--- src/rtl/bus_arbiter.sv ---
// Round-robin arbiter for the shared 16-bit bus: grants select codes 1..7,
// holds memory (code 7) for MEM_WAIT extra cycles, pulses done per transfer.
module bus_arbiter #(
  parameter int unsigned MEM_WAIT = 2
) (
  input  logic       clk,
  input  logic       rst_n,
  input  logic [6:0] req,
  output logic [2:0] bselect,
  output logic [6:0] grant,
  output logic       done,
  output logic       busy
);

  typedef enum logic [1:0] {IDLE, MWAIT, XFER} state_t;

  state_t     state_q, state_d;
  logic [2:0] win_q, win_d;
  logic [2:0] last_q, last_d;
  logic [3:0] wcnt_q, wcnt_d;
  logic [2:0] bselect_q, bselect_d;
  logic [6:0] grant_q, grant_d;
  logic       done_q, done_d;
  logic       busy_q, busy_d;

  logic [6:0] cand;
  logic [2:0] pick;
  logic       hit;

  function automatic logic [6:0] onehot(input logic [2:0] code);
    logic [6:0] r;
    r = '0;
    if (code != 3'd0) r[code - 3'd1] = 1'b1;
    return r;
  endfunction

  // Scan codes starting after last, wrapping 7->1; the code just served is
  // masked because its requester still holds req during the done cycle.
  always_comb begin
    cand = req & ~((state_q == XFER) ? onehot(win_q) : '0);
    pick = '0;
    hit  = 1'b0;
    for (int unsigned k = 1; k <= 7; k++) begin
      int unsigned c;
      logic [2:0]  idx;
      c   = ((32'(last_q) + k - 1) % 7) + 1;
      idx = 3'(c - 1);
      if (!hit && cand[idx]) begin
        hit  = 1'b1;
        pick = 3'(c);
      end
    end
  end

  always_comb begin
    state_d = state_q;
    win_d   = win_q;
    last_d  = last_q;
    wcnt_d  = wcnt_q;
    case (state_q)
      IDLE, XFER: begin
        if (hit) begin
          win_d  = pick;
          last_d = pick;
          if (pick == 3'd7 && MEM_WAIT != 0) begin
            state_d = MWAIT;
            wcnt_d  = 4'(MEM_WAIT - 1);
          end else begin
            state_d = XFER;
          end
        end else begin
          state_d = IDLE;
          win_d   = '0;
        end
      end
      MWAIT: begin
        if (!req[6]) begin
          state_d = IDLE;
          win_d   = '0;
        end else if (wcnt_q == 4'd0) begin
          state_d = XFER;
        end else begin
          wcnt_d = wcnt_q - 4'd1;
        end
      end
      default: begin
        state_d = IDLE;
        win_d   = '0;
      end
    endcase

    bselect_d = (state_d == IDLE) ? 3'd0 : win_d;
    grant_d   = onehot(bselect_d);
    done_d    = (state_d == XFER);
    busy_d    = (state_d != IDLE);
  end

  always_ff @(posedge clk) begin
    if (!rst_n) begin
      state_q   <= IDLE;
      win_q     <= '0;
      last_q    <= 3'd7;
      wcnt_q    <= '0;
      bselect_q <= '0;
      grant_q   <= '0;
      done_q    <= 1'b0;
      busy_q    <= 1'b0;
    end else begin
      state_q   <= state_d;
      win_q     <= win_d;
      last_q    <= last_d;
      wcnt_q    <= wcnt_d;
      bselect_q <= bselect_d;
      grant_q   <= grant_d;
      done_q    <= done_d;
      busy_q    <= busy_d;
    end
  end

  assign bselect = bselect_q;
  assign grant   = grant_q;
  assign done    = done_q;
  assign busy    = busy_q;

endmodule

--- config.mk ---
export PLATFORM = asap7
export DESIGN_NAME = bus_arbiter
export DESIGN_NICKNAME = d
export VERILOG_FILES = /design/src/rtl/bus_arbiter.sv
export SDC_FILE = /design/constraint.sdc
export NUM_CORES = 1
export LEC_CHECK = 0
export BUFFER_PORTS_ARGS = -buffer_cell BUFx3_ASAP7_75t_R
export CORE_MARGIN = 1
export CORE_UTILIZATION = 45
export CORNER = TC
export CTS_BUF_LIST = BUFx2_ASAP7_75t_R
export DETAILED_ROUTE_END_ITERATION = 16
export GPL_TIMING_DRIVEN = 0
export PLACE_DENSITY = 0.72
export SYNTH_ARGS = -nofsm -noshare
export SYNTH_HDL_FRONTEND = slang
export SYNTH_SLANG_ARGS = --single-unit
--- constraint.sdc ---
# times in ps, capacitances in fF
create_clock -name clk -period 1290 [get_ports clk]
set_input_delay 258 -clock clk [delete_from_list [all_inputs] [get_ports clk]]
set_output_delay 258 -clock clk [all_outputs]
set_load 3 [all_outputs]
--- asap7_excerpts/config.mk ---
# From asap7/config.mk (excerpt)
# A value set with ?= is a default, which the design's own settings replace.
export DONT_USE_CELLS          = *x1p*_ASAP7* *xp*_ASAP7*
export DONT_USE_CELLS          += SDF* ICG*
export IO_PLACER_H             ?= M4
export IO_PLACER_V             ?= M5
export MIN_ROUTING_LAYER       ?= M2
export MIN_CLK_ROUTING_LAYER   ?= M4
export MAX_ROUTING_LAYER       ?= M7
--- asap7_excerpts/tech.lef ---
# From asap7/lef/asap7_tech_1x_201209.lef (excerpt)
LAYER M2
  TYPE ROUTING ;
  DIRECTION HORIZONTAL ;
  WIDTH 0.018 ;
  PITCH 0.045 0.036 ;
END M2
LAYER M3
  TYPE ROUTING ;
  DIRECTION VERTICAL ;
  PITCH 0.036 ;
  WIDTH 0.018 ;
END M3
LAYER M4
  TYPE ROUTING ;
  DIRECTION HORIZONTAL ;
  PITCH 0.048 ;
  WIDTH 0.024 ;
END M4
LAYER M5
  TYPE ROUTING ;
  DIRECTION VERTICAL ;
  PITCH 0.048 ;
  WIDTH 0.024 ;
END M5
LAYER M6
  TYPE ROUTING ;
  DIRECTION HORIZONTAL ;
  PITCH 0.064 ;
  WIDTH 0.032 ;
END M6
LAYER M7
  TYPE ROUTING ;
  DIRECTION VERTICAL ;
  PITCH 0.064 ;
  WIDTH 0.032 ;
  TYPE ROUTING ;
  DIRECTION VERTICAL ;
END M7
# From asap7/lef/asap7sc7p5t_28_R_1x_220121a.lef (excerpt)
SITE asap7sc7p5t
  CLASS CORE ;
  SIZE 0.054 BY 0.270 ;
END asap7sc7p5t
--- asap7_excerpts/setRC.tcl ---
# From asap7/setRC.tcl (excerpt)
# kohm/um and fF/um, for estimates until the routed wires are extracted.
set_layer_rc -layer M2 -resistance 4.62311E-02 -capacitance 1.84542E-01
set_layer_rc -layer M3 -resistance 3.63251E-02 -capacitance 1.53955E-01
set_layer_rc -layer M4 -resistance 2.03083E-02 -capacitance 1.89434E-01
set_layer_rc -layer M5 -resistance 1.93005E-02 -capacitance 1.71593E-01
set_layer_rc -layer M6 -resistance 1.18619E-02 -capacitance 1.76146E-01
set_layer_rc -layer M7 -resistance 1.25311E-02 -capacitance 1.47030E-01
set_wire_rc -signal -resistance 3.23151E-02 -capacitance 1.73323E-01
set_wire_rc -clock -resistance 5.13971E-02 -capacitance 1.44549E-01
--- asap7_excerpts/cells.lib ---
/* Excerpt of the cell library that the flow read, with its values unchanged. Cells: for some kinds
   of gate, the type with the most instances after synthesis (run 1). It also covers part of the
   worst setup path after layout (run 1). Delay tables are given for some arcs of that path. Of an
   arc's conditions, only those that set its delay on the path are kept. Units and nominal
   conditions, the same in each file, are given once. Everything else is left out. */
/* asap7/lib/NLDM/asap7sc7p5t_AO_RVT_TT_nldm_211120.lib.gz */
library (asap7sc7p5t_AO_RVT_TT_nldm_211120) {
  delay_model : table_lookup;
  capacitive_load_unit (1,ff);
  leakage_power_unit : "1pW";
  time_unit : "1ps";
  voltage_unit : "1V";
  nom_temperature : 25;
  nom_voltage : 0.7;
  operating_conditions (PVT_0P7V_25C) {
    process : 1;
    temperature : 25;
    voltage : 0.7;
  }
  lu_table_template (delay_template_7x7_x1) {
    variable_1 : input_net_transition;
    variable_2 : total_output_net_capacitance;
  }
  cell (AO21x1_ASAP7_75t_R) {
    area : 0.08748;
    leakage_power () {
      value : 121.333;
    }
    pin (Y) {
      direction : output;
      function : "(A1 * A2) + (B)";
    }
    pin (A1) {
      direction : input;
      capacitance : 0.556025;
      rise_capacitance : 0.556025;
      fall_capacitance : 0.547479;
    }
    pin (A2) {
      direction : input;
      capacitance : 0.57002;
      rise_capacitance : 0.57002;
      fall_capacitance : 0.56961;
    }
    pin (B) {
      direction : input;
      capacitance : 0.570737;
      rise_capacitance : 0.56451;
      fall_capacitance : 0.570737;
    }
  }
  cell (AO32x1_ASAP7_75t_R) {
    area : 0.11664;
    pin (Y) {
      direction : output;
      function : "(A1 * A2 * A3) + (B1 * B2)";
      timing () {
        related_pin : "B2";
        timing_sense : positive_unate;
        timing_type : combinational;
        when : "(A1 * A2 * !A3 * B1)";
        cell_fall (delay_template_7x7_x1) {
          index_1 ("5, 10, 20, 40, 80, 160, 320");
          index_2 ("0.72, 1.44, 2.88, 5.76, 11.52, 23.04, 46.08");
          values ( \
            "28.6414, 32.1138, 37.8189, 47.9293, 66.9643, 104.47, 179.219", \
            "30.1156, 33.5554, 39.3002, 49.4119, 68.4607, 105.965, 180.709", \
            "33.2229, 36.674, 42.4203, 52.5362, 71.5916, 109.096, 183.842", \
            "39.9461, 43.3726, 49.0534, 59.1734, 78.2181, 115.872, 190.66", \
            "50.4957, 54.0789, 59.9795, 70.2046, 89.2838, 126.811, 201.546", \
            "65.193, 69.0687, 75.1756, 85.5626, 104.737, 142.461, 217.266", \
            "85.2329, 89.6443, 96.2307, 106.996, 126.301, 163.885, 239.143" \
          );
        }
      }
    }
    pin (A1) {
      direction : input;
      capacitance : 0.502399;
      rise_capacitance : 0.498511;
      fall_capacitance : 0.502399;
    }
    pin (A2) {
      direction : input;
      capacitance : 0.416872;
      rise_capacitance : 0.416872;
      fall_capacitance : 0.413182;
    }
    pin (A3) {
      direction : input;
      capacitance : 0.465327;
      rise_capacitance : 0.465327;
      fall_capacitance : 0.461051;
    }
    pin (B1) {
      direction : input;
      capacitance : 0.443051;
      rise_capacitance : 0.443051;
      fall_capacitance : 0.443037;
    }
    pin (B2) {
      direction : input;
      capacitance : 0.401133;
      rise_capacitance : 0.401133;
      fall_capacitance : 0.395474;
    }
  }
}
/* asap7/lib/NLDM/asap7sc7p5t_INVBUF_RVT_TT_nldm_220122.lib.gz */
library (asap7sc7p5t_INVBUF_RVT_TT_nldm_211120) {
  lu_table_template (delay_template_7x7_x1) {
    variable_1 : input_net_transition;
    variable_2 : total_output_net_capacitance;
  }
  cell (BUFx3_ASAP7_75t_R) {
    area : 0.08748;
    pin (Y) {
      direction : output;
      function : "A";
      timing () {
        related_pin : "A";
        timing_sense : positive_unate;
        timing_type : combinational;
        cell_fall (delay_template_7x7_x1) {
          index_1 ("5, 10, 20, 40, 80, 160, 320");
          index_2 ("1.44, 2.88, 5.76, 11.52, 23.04, 46.08, 92.16");
          values ( \
            "16.6395, 18.8667, 22.6254, 29.2754, 41.9648, 67.0208, 116.975", \
            "18.3329, 20.5664, 24.3236, 30.9962, 43.6936, 68.7655, 118.733", \
            "22.0225, 24.2364, 27.9728, 34.4761, 47.1618, 72.2073, 122.171", \
            "28.2286, 30.5576, 34.4179, 41.1153, 53.6814, 78.6843, 128.637", \
            "36.802, 39.3076, 43.3931, 50.3196, 63.009, 88.0221, 137.98", \
            "48.5232, 51.374, 55.7983, 62.9923, 75.8811, 100.929, 150.946", \
            "64.3952, 67.6884, 72.6856, 80.5673, 93.6845, 118.575, 168.232" \
          );
        }
      }
    }
    pin (A) {
      direction : input;
      capacitance : 0.62959;
      rise_capacitance : 0.62959;
      fall_capacitance : 0.629566;
    }
  }
  cell (INVx1_ASAP7_75t_R) {
    area : 0.04374;
    leakage_power () {
      value : 51.1588;
    }
    pin (Y) {
      direction : output;
      function : "!A";
    }
    pin (A) {
      direction : input;
      capacitance : 0.619928;
      rise_capacitance : 0.619928;
      fall_capacitance : 0.619647;
    }
  }
}
/* asap7/lib/NLDM/asap7sc7p5t_SIMPLE_RVT_TT_nldm_211120.lib.gz */
library (asap7sc7p5t_SIMPLE_RVT_TT_nldm_211120) {
  lu_table_template (delay_template_7x7_x1) {
    variable_1 : input_net_transition;
    variable_2 : total_output_net_capacitance;
  }
  cell (AND2x2_ASAP7_75t_R) {
    area : 0.08748;
    leakage_power () {
      value : 149.786;
    }
    pin (Y) {
      direction : output;
      function : "(A * B)";
    }
    pin (A) {
      direction : input;
      capacitance : 0.483326;
      rise_capacitance : 0.483326;
      fall_capacitance : 0.470103;
    }
    pin (B) {
      direction : input;
      capacitance : 0.526322;
      rise_capacitance : 0.526025;
      fall_capacitance : 0.526322;
    }
  }
  cell (AND5x1_ASAP7_75t_R) {
    area : 0.11664;
    pin (Y) {
      direction : output;
      function : "(A * B * C * D * E)";
      timing () {
        related_pin : "D";
        timing_sense : positive_unate;
        timing_type : combinational;
        cell_fall (delay_template_7x7_x1) {
          index_1 ("5, 10, 20, 40, 80, 160, 320");
          index_2 ("5.76, 11.52, 23.04, 46.08, 92.16, 184.32, 368.64");
          values ( \
            "38.6849, 57.5377, 94.9687, 169.646, 318.963, 617.448, 1214.11", \
            "40.3891, 59.2371, 96.6634, 171.354, 320.664, 619.146, 1215.81", \
            "44.0862, 62.9401, 100.368, 175.062, 324.373, 622.848, 1219.52", \
            "50.9371, 69.7946, 107.215, 181.933, 331.225, 629.622, 1226.42", \
            "61.7579, 80.5831, 118.035, 192.723, 342.049, 640.449, 1237.2", \
            "76.5912, 95.4756, 132.959, 207.727, 356.95, 655.417, 1252.15", \
            "97.1397, 116.154, 153.62, 228.429, 377.706, 676.205, 1272.92" \
          );
        }
      }
    }
    pin (A) {
      direction : input;
      capacitance : 0.515454;
      rise_capacitance : 0.513543;
      fall_capacitance : 0.515454;
    }
    pin (B) {
      direction : input;
      capacitance : 0.467662;
      rise_capacitance : 0.467662;
      fall_capacitance : 0.45698;
    }
    pin (C) {
      direction : input;
      capacitance : 0.466734;
      rise_capacitance : 0.466734;
      fall_capacitance : 0.454886;
    }
    pin (D) {
      direction : input;
      capacitance : 0.468173;
      rise_capacitance : 0.468173;
      fall_capacitance : 0.455267;
    }
    pin (E) {
      direction : input;
      capacitance : 0.505024;
      rise_capacitance : 0.505024;
      fall_capacitance : 0.491115;
    }
  }
}
# Cells and area after synthesis (run 1), for the excerpt's cell types
[synth_cell_usage] lib_cell="AO21x1" n=27 area_um2=2.362
[synth_cell_usage] lib_cell="INVx1" n=26 area_um2=1.137
[synth_cell_usage] lib_cell="AND2x2" n=24 area_um2=2.100
[synth_cell_usage] lib_cell="AO32x1" n=6 area_um2=0.700
[synth_cell_usage] lib_cell="AND5x1" n=4 area_um2=0.467
[synth_cell_usage] lib_cell="BUFx3" n=3 area_um2=0.262
[synth_cell_usage] lib_cell="types not in the excerpt (27)" n=173 area_um2=22.045
[synth_cell_usage] lib_cell="total" n=263 area_um2=29.073

# Worst setup path after layout (run 1), arc by arc
# Extracted parasitics: loads include the wires, and delays are computed at the effective capacitance, not at the whole load.
[layout_path_start] kind="input port to flip-flop" input_arrival_ps=258.0
[layout_arcs] lib_cell="BUFx3" pins="A -> Y" edge_in_out="fall -> fall" input_wire_delay_ps=0.0 input_slew_ps=0.2 fanout=7 output_load_fF=5.93 arc_delay_ps=20.4 out_arrival_ps=278.4
[layout_arcs] lib_cell="AND2x2" pins="B -> Y" edge_in_out="fall -> fall" input_wire_delay_ps=1.6 input_slew_ps=19.7 fanout=2 output_load_fF=1.11 arc_delay_ps=23.5 out_arrival_ps=303.6
[layout_arcs] lib_cell="AO32x1" pins="B2 -> Y" edge_in_out="fall -> fall" input_wire_delay_ps=0.1 input_slew_ps=8.8 fanout=2 output_load_fF=1.45 arc_delay_ps=33.2 out_arrival_ps=336.9
[layout_arcs] lib_cell="AO32x1" pins="B1 -> Y" edge_in_out="fall -> fall" input_wire_delay_ps=0.1 input_slew_ps=17.0 fanout=1 output_load_fF=0.47 arc_delay_ps=30.4 out_arrival_ps=367.4
[layout_arcs] lib_cell="AO32x1" pins="B1 -> Y" edge_in_out="fall -> fall" input_wire_delay_ps=0.0 input_slew_ps=10.3 fanout=1 output_load_fF=0.72 arc_delay_ps=29.6 out_arrival_ps=397.0
[layout_arcs] lib_cell="BUFx3" pins="A -> Y" edge_in_out="fall -> fall" input_wire_delay_ps=0.1 input_slew_ps=12.9 fanout=8 output_load_fF=7.30 arc_delay_ps=26.5 out_arrival_ps=423.6
[layout_arcs] lib_cell="OR3x1" pins="B -> Y" edge_in_out="fall -> fall" input_wire_delay_ps=1.1 input_slew_ps=22.5 fanout=1 output_load_fF=1.25 arc_delay_ps=34.1 out_arrival_ps=458.8
[layout_arcs] lib_cell="BUFx6f" pins="A -> Y" edge_in_out="fall -> fall" input_wire_delay_ps=0.1 input_slew_ps=15.6 fanout=10 output_load_fF=7.59 arc_delay_ps=22.2 out_arrival_ps=481.1
[layout_arcs] lib_cell="OR3x1" pins="B -> Y" edge_in_out="fall -> fall" input_wire_delay_ps=2.0 input_slew_ps=15.9 fanout=1 output_load_fF=0.58 arc_delay_ps=29.3 out_arrival_ps=512.3
[layout_arcs] lib_cell="AND5x1" pins="D -> Y" edge_in_out="fall -> fall" input_wire_delay_ps=0.1 input_slew_ps=10.9 fanout=3 output_load_fF=3.41 arc_delay_ps=32.8 out_arrival_ps=545.2
[layout_arcs] lib_cell="AO21x1" pins="B -> Y" edge_in_out="fall -> fall" input_wire_delay_ps=0.4 input_slew_ps=28.1 fanout=2 output_load_fF=1.38 arc_delay_ps=29.1 out_arrival_ps=574.7
[layout_arcs] lib_cell="OA21x2" pins="A1 -> Y" edge_in_out="fall -> fall" input_wire_delay_ps=0.1 input_slew_ps=14.5 fanout=5 output_load_fF=4.85 arc_delay_ps=33.5 out_arrival_ps=608.3
[layout_arcs] lib_cell="OA211x2" pins="A1 -> Y" edge_in_out="fall -> fall" input_wire_delay_ps=0.4 input_slew_ps=23.8 fanout=1 output_load_fF=0.82 arc_delay_ps=34.5 out_arrival_ps=643.2
[layout_path_end] t_arrival_ps=643.3 required_ps=1335.0 setup_slack_ps=691.7

==> results of run 1 <==
## logic make-up after synthesis
kind of cell    count (synthesis)
xor+xnor                        5
compound gates                 83
flops                          20
buf+inv                        43
simple gates                  112
## metal layers
metal / vias up / global-route usage (%)
M7: - / 0
M6: 0 / 0
M5: 0 / 1.66
M4: 23 / 1.51
M3: 202 / 17.0
M2: 1332 / 19.8
M1: 1014 / -
## sequential cells by signal (all words and copies together) (netlist names)
signal / count
bselect: 1
busy: 1
grant: 7
last_q: 3
state_q: 2
wcnt_q: 4
win_q: 2
## cell type report
type	count	share of cell area (%)
flip-flops and latches	20	17.8
plain buffers	14	3.91
repair buffers	20	5.34
clock inverters	1	0.178
clock buffers	3	0.667
multi-input cells	200	63.0
well taps	58	5.16
inverters	29	4.00
## cell usage after synthesis
master	number	area [sq um]
AND3x1	12	1.05
OA22x2	2	0.292
OAI21x1	5	0.583
AO22x1	1	0.131
DFFHQNx1	20	5.83
AOI21x1	5	0.583
NAND3x1	1	0.160
OA211x2	10	1.17
OA221x2	1	0.233
OAI22x1	3	0.437
AND4x1	9	0.919
AO222x2	1	0.175
OR5x1	10	1.17
AO32x1	6	0.700
AOI221x1	2	0.408
OA21x2	16	1.63
BUFx3	3	0.262
AND5x1	4	0.467
NAND2x1	20	1.75
OR2x2	6	0.525
AO221x1	3	0.437
INVx2	3	0.175
NOR2x1	8	0.700
OR4x1	3	0.306
BUFx2	8	0.583
BUFx6f	3	0.437
NOR3x1	1	0.160
AO21x1	27	2.36
AOI211x1	1	0.175
INVx1	26	1.14
XNOR2x2	5	0.802
AND2x2	24	2.10
OR3x1	14	1.22
## path summary, 6_finish.rpt
check | slack, ps | cells after the start | endpoint | startpoint
worst max-delay path | 692 | 13 | wcnt_q[3]$_SDFFE_PN0P_ | req[6]
worst max register to register | 763 | 13 | wcnt_q[3]$_SDFFE_PN0P_ | win_q[2]$_SDFF_PN0_
worst min register to register | 59 | 1 | wcnt_q[0]$_SDFFE_PN0P_ | wcnt_q[0]$_SDFFE_PN0P_
worst min-delay path | 59 | 1 | wcnt_q[0]$_SDFFE_PN0P_ | wcnt_q[0]$_SDFFE_PN0P_
## where the power goes
group,leakage [nW],switching [mW],internal (mW)
Sequential,4.46,0.00412,0.0286
Clock,0.256,0.00566,0.00262
Combinational,23.3,0.0918,0.0782
Total,28.1,0.102,0.109
## worst max-delay path, delay by kind of cell
kind	cells	cell delay, ps
compound gates	6	190
buf+inv	3	69
simple gates	4	120
==> summary.txt, run 1 <==
Global routing
  – Vias in the first global route: 2252
  – Total GRT Usage: 8.32%
  – GRT Residual Overflow: 0
  – Largest net degree at the start of global routing: 12
  – First-pass GRT wire length: 1.08 mm

Detailed routing
  – WL/cell: 1.99 microns
  – Vias per inst: 7.45
  – Highest routing layer actually used: M5
  – DR WL M3: 339 microns
  – Drt first pass iters: 4
  – Antenna viol nets, final: 0
  – M4 wire length: 76 microns
  – Drt drc: 0
  – Initial DRC count: 103
  – DRT M2 WL: 250 microns
  – Final WL: 685 microns
  – Vias: 2571

Synth
  – Synthesized cell area: 29.1 sq um
  – Complex-gate fraction of the synthesized area: 32.0%
  – Yosys warnings: 1
  – Main combinational cell family by area after synthesis: simple AND/OR/NAND/NOR gates
  – Distinct cells, synth: 33
  – Flops & latches, synth: 20
  – Seq/Total Area, Yosys: 20.1%
  – Synthesized-area fraction occupied by and/or/nand/nor cells: 36.2%
  – XOR/XNOR share of the synthesized area: 2.76%
  – Synth Instances: 263
  – Synthesized net count: 272
  – Adder-cell share of the synthesized area: 0%
  – Mapped Avg Cell Area: 0.111 sq um

Place
  – RePlAce Congestion: 0.596
  – DP Area: 32.5 sq um
  – # port buffers: 20
  – Placed insts: 341
  – Detailed placement HPWL: 537 microns
  – Dpl ws: 645 ps

Finish
  – Final Util: 52.4%
  – Share of layout cells above drive strength 1: 36.9%
  – Number of fill cells: 339
  – Final instance area: 32.8 sq um
  – Most frequent cells in the layout: 27 x AO21x1, 26 x INVx1, 24 x AND2x2
  – Final nets: 297
  – Antenna Cells: 0
  – Synth-to-layout area growth: 12.8%
  – Register area: 5.83 sq um
  – Area of the multi-input gates: 20.6 sq um
  – Commonest non-fill, non-tap cell in the layout: AO21x1
  – Fin cells: 345

Die
  – IO Pins: 21
  – Site Rows: 29
  – Core area: 62.6 sq um
  – Die ar.: 101 sq um
  – Die width: 10.0 microns
  – Die height: 10.0 microns
  – Initial Utilization: 46.5%

Worst setup path
  – CP max-delay cell: OA211x2
  – Largest stage delay on the critical path: 34 ps
  – Most common cell on crit path: AO32x1
  – Critical path class: input port to flip-flop
  – Crit. End Element: flip-flop
  – CP cell instances: BUFx3 > AND2x2 > AO32x1 > AO32x1 > AO32x1 > BUFx3 > OR3x1 > BUFx6f > OR3x1 > AND5x1 > AO21x1 > OA21x2 > OA211x2
  – WP data arrival: 643 ps
  – Critical Path Start Type: input port
  – Crit Path Max Fanout: 10
  – WP data required: 1335 ps

Timing
  – Relative slew slack: 71.6%
  – Layout Skew: 3.90 ps
  – PnR worst setup slack: 692 ps
  – TNS Setup: 0 ps
  – Final Critical Period: 598 ps
  – Finish-stage setup viols: 0
  – RSZ-0062 raised after global routing: no
  – Worst-Margin Slew: 90.8 ps
  – Max Freq: 1670 MHz
  – Final worst-path cycle share: 46.4%
  – Final hold vios: 0
  – Hold_ws: 59.3 ps
  – Pins over their slew limit: 0

Power and ir drop
  – Worst VDD drop: 1.12 mV
  – LEAKAGE: 28.1 nW
  – Pwr/cell area: 6440 nW/um^2
  – Design Power: 0.211 mW

CTS
  – Clock sinks: 20
  – # resized after CTS: 0
  – Worst-Skew Late Latency: 47 ps
  – CTS buffer count: 3
  – H-tree Lvls: 1
  – Postcts setup bufs: 0
  – Root Buffer: BUFx2
  – Clock-pin slew of the registers on the worst-case setup and hold paths: 34 ps
  – Clock Path Buffers: 2
  – CTS tree: done
  – # hold bufs at CTS: 0

Job
  – Max Cap Viol: 0

Run status
  – Outcome: finished clean

Min path
  – Worst hold path class: flip-flop to flip-flop
(Power assumes the default switching activity.)
==> run 2, diff against run 1 <==
--- a/config.mk
+++ b/config.mk
@@ -5,6 +5,7 @@
 export SDC_FILE = /design/constraint.sdc
 export NUM_CORES = 1
 export LEC_CHECK = 0
+export ABC_AREA = 1
 export BUFFER_PORTS_ARGS = -buffer_cell BUFx3_ASAP7_75t_R
 export CORE_MARGIN = 1
 export CORE_UTILIZATION = 45
@@ -12,7 +13,7 @@
 export CTS_BUF_LIST = BUFx2_ASAP7_75t_R
 export DETAILED_ROUTE_END_ITERATION = 16
 export GPL_TIMING_DRIVEN = 0
-export PLACE_DENSITY = 0.72
+export PLACE_DENSITY = 0.71
 export SYNTH_ARGS = -nofsm -noshare
 export SYNTH_HDL_FRONTEND = slang
 export SYNTH_SLANG_ARGS = --single-unit
==> constraint.sdc (replaced) <==
# times in ps, capacitances in fF
create_clock -name clk -period 610 [get_ports clk]
set_input_delay 122 -clock clk [delete_from_list [all_inputs] [get_ports clk]]
set_output_delay 122 -clock clk [all_outputs]
set_load 3 [all_outputs]
==> summary.txt, run 2 <==
Die
  – Core area: 90.3 sq um
  – Die ar.: 135 sq um
  – Die height: 11.6 microns
  – Initial Utilization: 46.2%
  – Site Rows: 35
  – IO Pins: 21
  – Die width: 11.6 microns

Synth
  – Synthesized cell area: 41.7 sq um
  – Count leader, synth: INVx1
  – Flops & latches, synth: 20
  – Distinct cells, synth: 38
  – Yosys warnings: 1
  – FFs w/ async S/R, synth: 0%
  – Dominant cell type by area after synthesis: DFFHQNx1
  – Synth Flop Type: DFFHQNx1
  – Top cells by area, synth: DFFHQNx1 14%, OAI21x1 11%, NOR2x1 9.6%
  – Seq/Total Area, Yosys: 14.0%
  – Synthesized net count: 381
  – Synth Instances: 372
  – Commonest cells post-synth: 52 x INVx1, 46 x NOR2x1, 38 x OAI21x1
  – Synth top area share: 14.0%
  – Mapped Avg Cell Area: 0.112 sq um

Finish
  – Max reg flops: 7
  – Most frequent cells in the layout: 52 x INVx1, 46 x NOR2x1, 38 x OAI21x1
  – Final nets: 405
  – Commonest non-fill, non-tap cell in the layout: INVx1
  – Synth-to-layout area growth: 9.58%
  – Share of layout cells above drive strength 1: 26.8%
  – Final Util: 50.6%
  – Number of fill cells: 505
  – Antenna Cells: 0

Global routing
  – Largest net degree at the start of global routing: 13
  – First-pass GRT wire length: 1.39 mm
  – Total GRT Usage: 7.79%
  – GRT Residual Overflow: 0
  – Vias in the first global route: 2844

Timing
  – Worst-Margin Slew: 104 ps
  – Finish-stage setup viols: 0
  – Final Critical Period: 531 ps
  – RSZ-0062 raised after global routing: no
  – Final hold vios: 0
  – Pins over their slew limit: 0
  – TNS Setup: 0 ps
  – Relative slew slack: 67.6%
  – Max Freq: 1880 MHz
  – Hold_ws: 72.2 ps
  – PnR worst setup slack: 79.3 ps
  – Final worst-path cycle share: 87.0%
  – Layout Skew: 5.57 ps

Worst setup path
  – WP data arrival: 569 ps
  – Critical Path Start Type: flip-flop
  – WP data required: 648 ps
  – Crit. End Element: flip-flop
  – Critical path class: flip-flop to flip-flop
  – Crit Path Max Fanout: 10

CTS
  – Worst-Skew Late Latency: 50 ps
  – Clock sinks: 20
  – Root Buffer: BUFx2
  – # resized after CTS: 0
  – Clock Path Buffers: 2
  – H-tree Lvls: 1
  – CTS tree: done
  – Clock-pin slew of the registers on the worst-case setup and hold paths: 37 ps
  – CTS buffer count: 3
  – # hold bufs at CTS: 0
  – Postcts setup bufs: 0

Detailed routing
  – Vias: 3125
  – Final WL: 841 microns
  – Antenna viol nets, final: 0
  – Vias per inst: 6.72
  – M4 wire length: 60 microns
  – WL/cell: 1.81 microns
  – Drt drc: 0
  – Highest routing layer actually used: M5
  – DR WL M3: 420 microns
  – DRT M2 WL: 355 microns
  – Initial DRC count: 28
  – Drt first pass iters: 3

Min path
  – Worst hold path class: flip-flop to flip-flop

Place
  – Dpl ws: 73.2 ps
  – Detailed placement HPWL: 700 microns
  – # port buffers: 19
  – RePlAce Congestion: 0.533

Job
  – Max Cap Viol: 0

Run status
  – Outcome: finished clean
run 2: final timing paths:
path,start,end,slack (ps),cells after the start
max,last_q[1]$_SDFFE_PN1P_,grant[4]$_SDFF_PN0_,79,14
min,wcnt_q[2]$_SDFFE_PN0P_,wcnt_q[2]$_SDFFE_PN0P_,72,3
max reg2reg,last_q[1]$_SDFFE_PN1P_,grant[4]$_SDFF_PN0_,79,14
min reg2reg,wcnt_q[2]$_SDFFE_PN0P_,wcnt_q[2]$_SDFFE_PN0P_,72,3
run 2: layer usage:
metal	GRT usage, %	vias up
M7	0	-
M6	0	0
M5	0.765	0
M4	2.04	9
M3	15.7	156
M2	19.1	1719
M1	-	1241
run 2: final cells by class:
cell class | instances | area [sq um] | area share [%]
Tap cell | 70 | 2.04 | 4.47
Inverter | 71 | 3.54 | 7.75
Buffer | 10 | 1.50 | 3.29
Clock inverter | 1 | 0.0729 | 0.159
Timing Repair Buffer | 19 | 1.66 | 3.64
Clock buffer | 3 | 0.219 | 0.478
Multi-Input combinational cell | 271 | 30.8 | 67.5
Sequential cell | 20 | 5.83 | 12.8
run 2: cell families (layout without fill, tap and decap cells):
family / Yosys count / count (layout) / share of synthesized area (%)
AOI/OAI and AO/OA: 112 / 112 / 29.6
xor gates and xnor gates: 3 / 3 / 1.19
buffers and inverters: 81 / 104 / 12.1
DFF: 20 / 20 / 14.0
and+or+nand+nor: 156 / 156 / 43.1
run 2: critical path: stages (launching register included):
cell and delay, ps:
DFFHQNx1 73, INVx2 34, NAND2x1 38, OAI21x1 38
OAI21x1 24, AOI21x1 14, OAI21x1 54, NAND3x2 30
NOR2x2 28, AND3x1 32, NOR2x1 19, NAND3x1 32
AOI22x1 23, INVx1 32, AND4x2 41
run 2: through the flow:
stage / cell area (sq um) / std cells
3_5_place_dp: 45.4 / 461
2_1_floorplan: 41.7 / 372
6_report: 45.7 / 465
4_1_cts: 45.7 / 465
5_1_grt: 45.7 / 465
3_3_place_gp: 45.4 / 461
Power of run 2 is left out: the tool's default activity adds up to more than one toggle a clock period on the data nets, which glitch-free logic cannot reach.
==> run 3, diff against run 2 <==
--- a/config.mk
+++ b/config.mk
@@ -8,12 +8,12 @@
 export ABC_AREA = 1
 export BUFFER_PORTS_ARGS = -buffer_cell BUFx3_ASAP7_75t_R
 export CORE_MARGIN = 1
-export CORE_UTILIZATION = 45
+export CORE_UTILIZATION = 40
 export CORNER = TC
 export CTS_BUF_LIST = BUFx2_ASAP7_75t_R
 export DETAILED_ROUTE_END_ITERATION = 16
 export GPL_TIMING_DRIVEN = 0
-export PLACE_DENSITY = 0.71
+export PLACE_DENSITY = 0.66
 export SYNTH_ARGS = -nofsm -noshare
 export SYNTH_HDL_FRONTEND = slang
 export SYNTH_SLANG_ARGS = --single-unit
==> summary.txt, run 3 (synthesized netlist as in run 2, its figures left out) <==
Detailed routing
  – WL/cell: 1.86 microns
  – Vias: 3093
  – Final WL: 874 microns
  – Initial DRC count: 47
  – Antenna viol nets, final: 0
  – Drt first pass iters: 2
  – Drt drc: 0
  – Vias per inst: 6.59

Global routing
  – M2 Use GR: 17.8%
  – Global route hottest layer: M2
  – GRT Residual Overflow: 0
  – First-pass GRT wire length: 1.42 mm
  – Largest net degree at the start of global routing: 13
  – GR Util M3: 15.0%
  – GRT M4 Usage: 1.39%
  – Vias in the first global route: 2859
  – Total GRT Usage: 7.26%

Timing
  – PnR worst setup slack: 80.9 ps
  – Relative slew slack: 67.1%
  – Pins over their slew limit: 0
  – Worst-Margin Slew: 105 ps
  – RSZ-0062 raised after global routing: no
  – Final worst-path cycle share: 86.7%
  – Final hold vios: 0
  – Layout Skew: 6.21 ps
  – TNS Setup: 0 ps
  – Finish-stage setup viols: 0
  – Hold_ws: 72.3 ps
  – Max Freq: 1890 MHz
  – Final Critical Period: 529 ps

Worst setup path
  – Critical path class: flip-flop to flip-flop
  – Worst setup endpoint: wcnt_q[1]$_SDFFE_PN0P_
  – Critical Path Start: last_q[1]$_SDFFE_PN1P_
  – WP data arrival: 568 ps
  – Crit path buffers/inverters: 3
  – Crit Path Max Fanout: 10
  – CP max-delay cell: DFFHQNx1
  – WP data required: 649 ps
  – CP cell instances: INVx2 > NAND2x1 > AO21x1 > NOR2x1 > NOR2x1 > INVx1 > AOI21x1 > NOR2x2 > NAND3x2 > NOR2x2 > NAND3x1 > INVx2 > NOR2x2 > NAND2x2 > NAND3x1 > OAI21x1 > AND2x2 > NOR2x2
  – Worst R2R End: wcnt_q[1]$_SDFFE_PN0P_
  – Crit. End Element: flip-flop
  – Most common cell on crit path: NOR2x2
  – Critical Path Start Type: flip-flop
  – Largest stage delay on the critical path: 72 ps
  – Reg2Reg Setup Slack: 81 ps
  – CP Depth: 18
  – RR Startpoint: last_q[1]$_SDFFE_PN1P_
  – Reg2Reg Depth: 18
  – CP delay by family, top: simple AND/OR/NAND/NOR gates

CTS
  – Postcts setup bufs: 0
  – Root Buffer: BUFx2
  – # hold bufs at CTS: 0
  – Clock sinks: 20
  – # resized after CTS: 0
  – CTS tree: done
  – Worst-Skew Late Latency: 49 ps
  – Clock-pin slew of the registers on the worst-case setup and hold paths: 40 ps
  – CTS buffer count: 3
  – Clock Path Buffers: 2
  – H-tree Lvls: 1

Finish
  – Share of layout cells above drive strength 1: 26.8%
  – Final nets: 405
  – Synth-to-layout area growth: 9.86%
  – Number of fill cells: 534
  – Commonest non-fill, non-tap cell in the layout: INVx1
  – Max reg flops: 7
  – Final Util: 45.2%
  – Antenna Cells: 0
  – Most frequent cells in the layout: 52 x INVx1, 46 x NOR2x1, 38 x OAI21x1

Min path
  – Worst hold path class: flip-flop to flip-flop

Die
  – Die height: 12.2 microns
  – Die ar.: 149 sq um
  – Core area: 101 sq um
  – Initial Utilization: 41.1%
  – Site Rows: 37
  – IO Pins: 21
  – Die width: 12.2 microns

Place
  – Detailed placement HPWL: 718 microns
  – RePlAce Congestion: 0.562
  – Dpl ws: 67.3 ps
  – # port buffers: 19

Run status
  – Outcome: finished clean

Job
  – Max Cap Viol: 0
-- run 3: routing by layer --
metal	vias up	routed length (microns)	share of wire, %
M1	1241	-	-
M2	1704	370	42
M3	140	433	50
M4	8	63	7.2
M5	0	6	0.69
M6	0	0	0
M7	-	0	0
-- run 3: worst reg2reg max path: stages, from the launching register on --
cell and delay, ps:
DFFHQNx1 72, INVx2 35, NAND2x1 39, AO21x1 45, NOR2x1 24, NOR2x1 19, INVx1 12, AOI21x1 22
NOR2x2 25, NAND3x2 31, NOR2x2 30, NAND3x1 29, INVx2 15, NOR2x2 14, NAND2x2 16, NAND3x1 24
OAI21x1 26, AND2x2 32, NOR2x2 10
-- run 3: final cells by class --
class | count | area (sq um) | area share (%)
Buffer | 10 | 1.50 | 3.28
Clock buffer | 3 | 0.219 | 0.477
Clock inverter | 1 | 0.0729 | 0.159
Inverter | 71 | 3.54 | 7.73
Multi-Input combinational cell | 271 | 30.8 | 67.3
Sequential cell | 20 | 5.83 | 12.7
Tap cell | 74 | 2.16 | 4.71
Timing Repair Buffer | 19 | 1.66 | 3.63
-- run 3: how the worst min path moves through the flow --
| stage | startpoint | end | cells after the start |
|---|---|---|---|
| finish | wcnt_q[2]$_SDFFE_PN0P_ | wcnt_q[2]$_SDFFE_PN0P_ | 3 |
| global route | wcnt_q[2]$_SDFFE_PN0P_ | wcnt_q[2]$_SDFFE_PN0P_ | 3 |
| CTS | wcnt_q[2]$_SDFFE_PN0P_ | wcnt_q[2]$_SDFFE_PN0P_ | 3 |
| detailed placement | wcnt_q[2]$_SDFFE_PN0P_ | wcnt_q[2]$_SDFFE_PN0P_ | 3 |
| global placement | wcnt_q[2]$_SDFFE_PN0P_ | wcnt_q[2]$_SDFFE_PN0P_ | 3 |
| floorplan | wcnt_q[2]$_SDFFE_PN0P_ | wcnt_q[2]$_SDFFE_PN0P_ | 3 |
-- run 3: metrics by stage --
stage,cells,area [sq um]
finish,469,45.8
global route,469,45.8
CTS,469,45.8
detailed placement,465,45.5
global placement,465,45.5
floorplan,372,41.7
Power of run 3 is left out for the same reason.
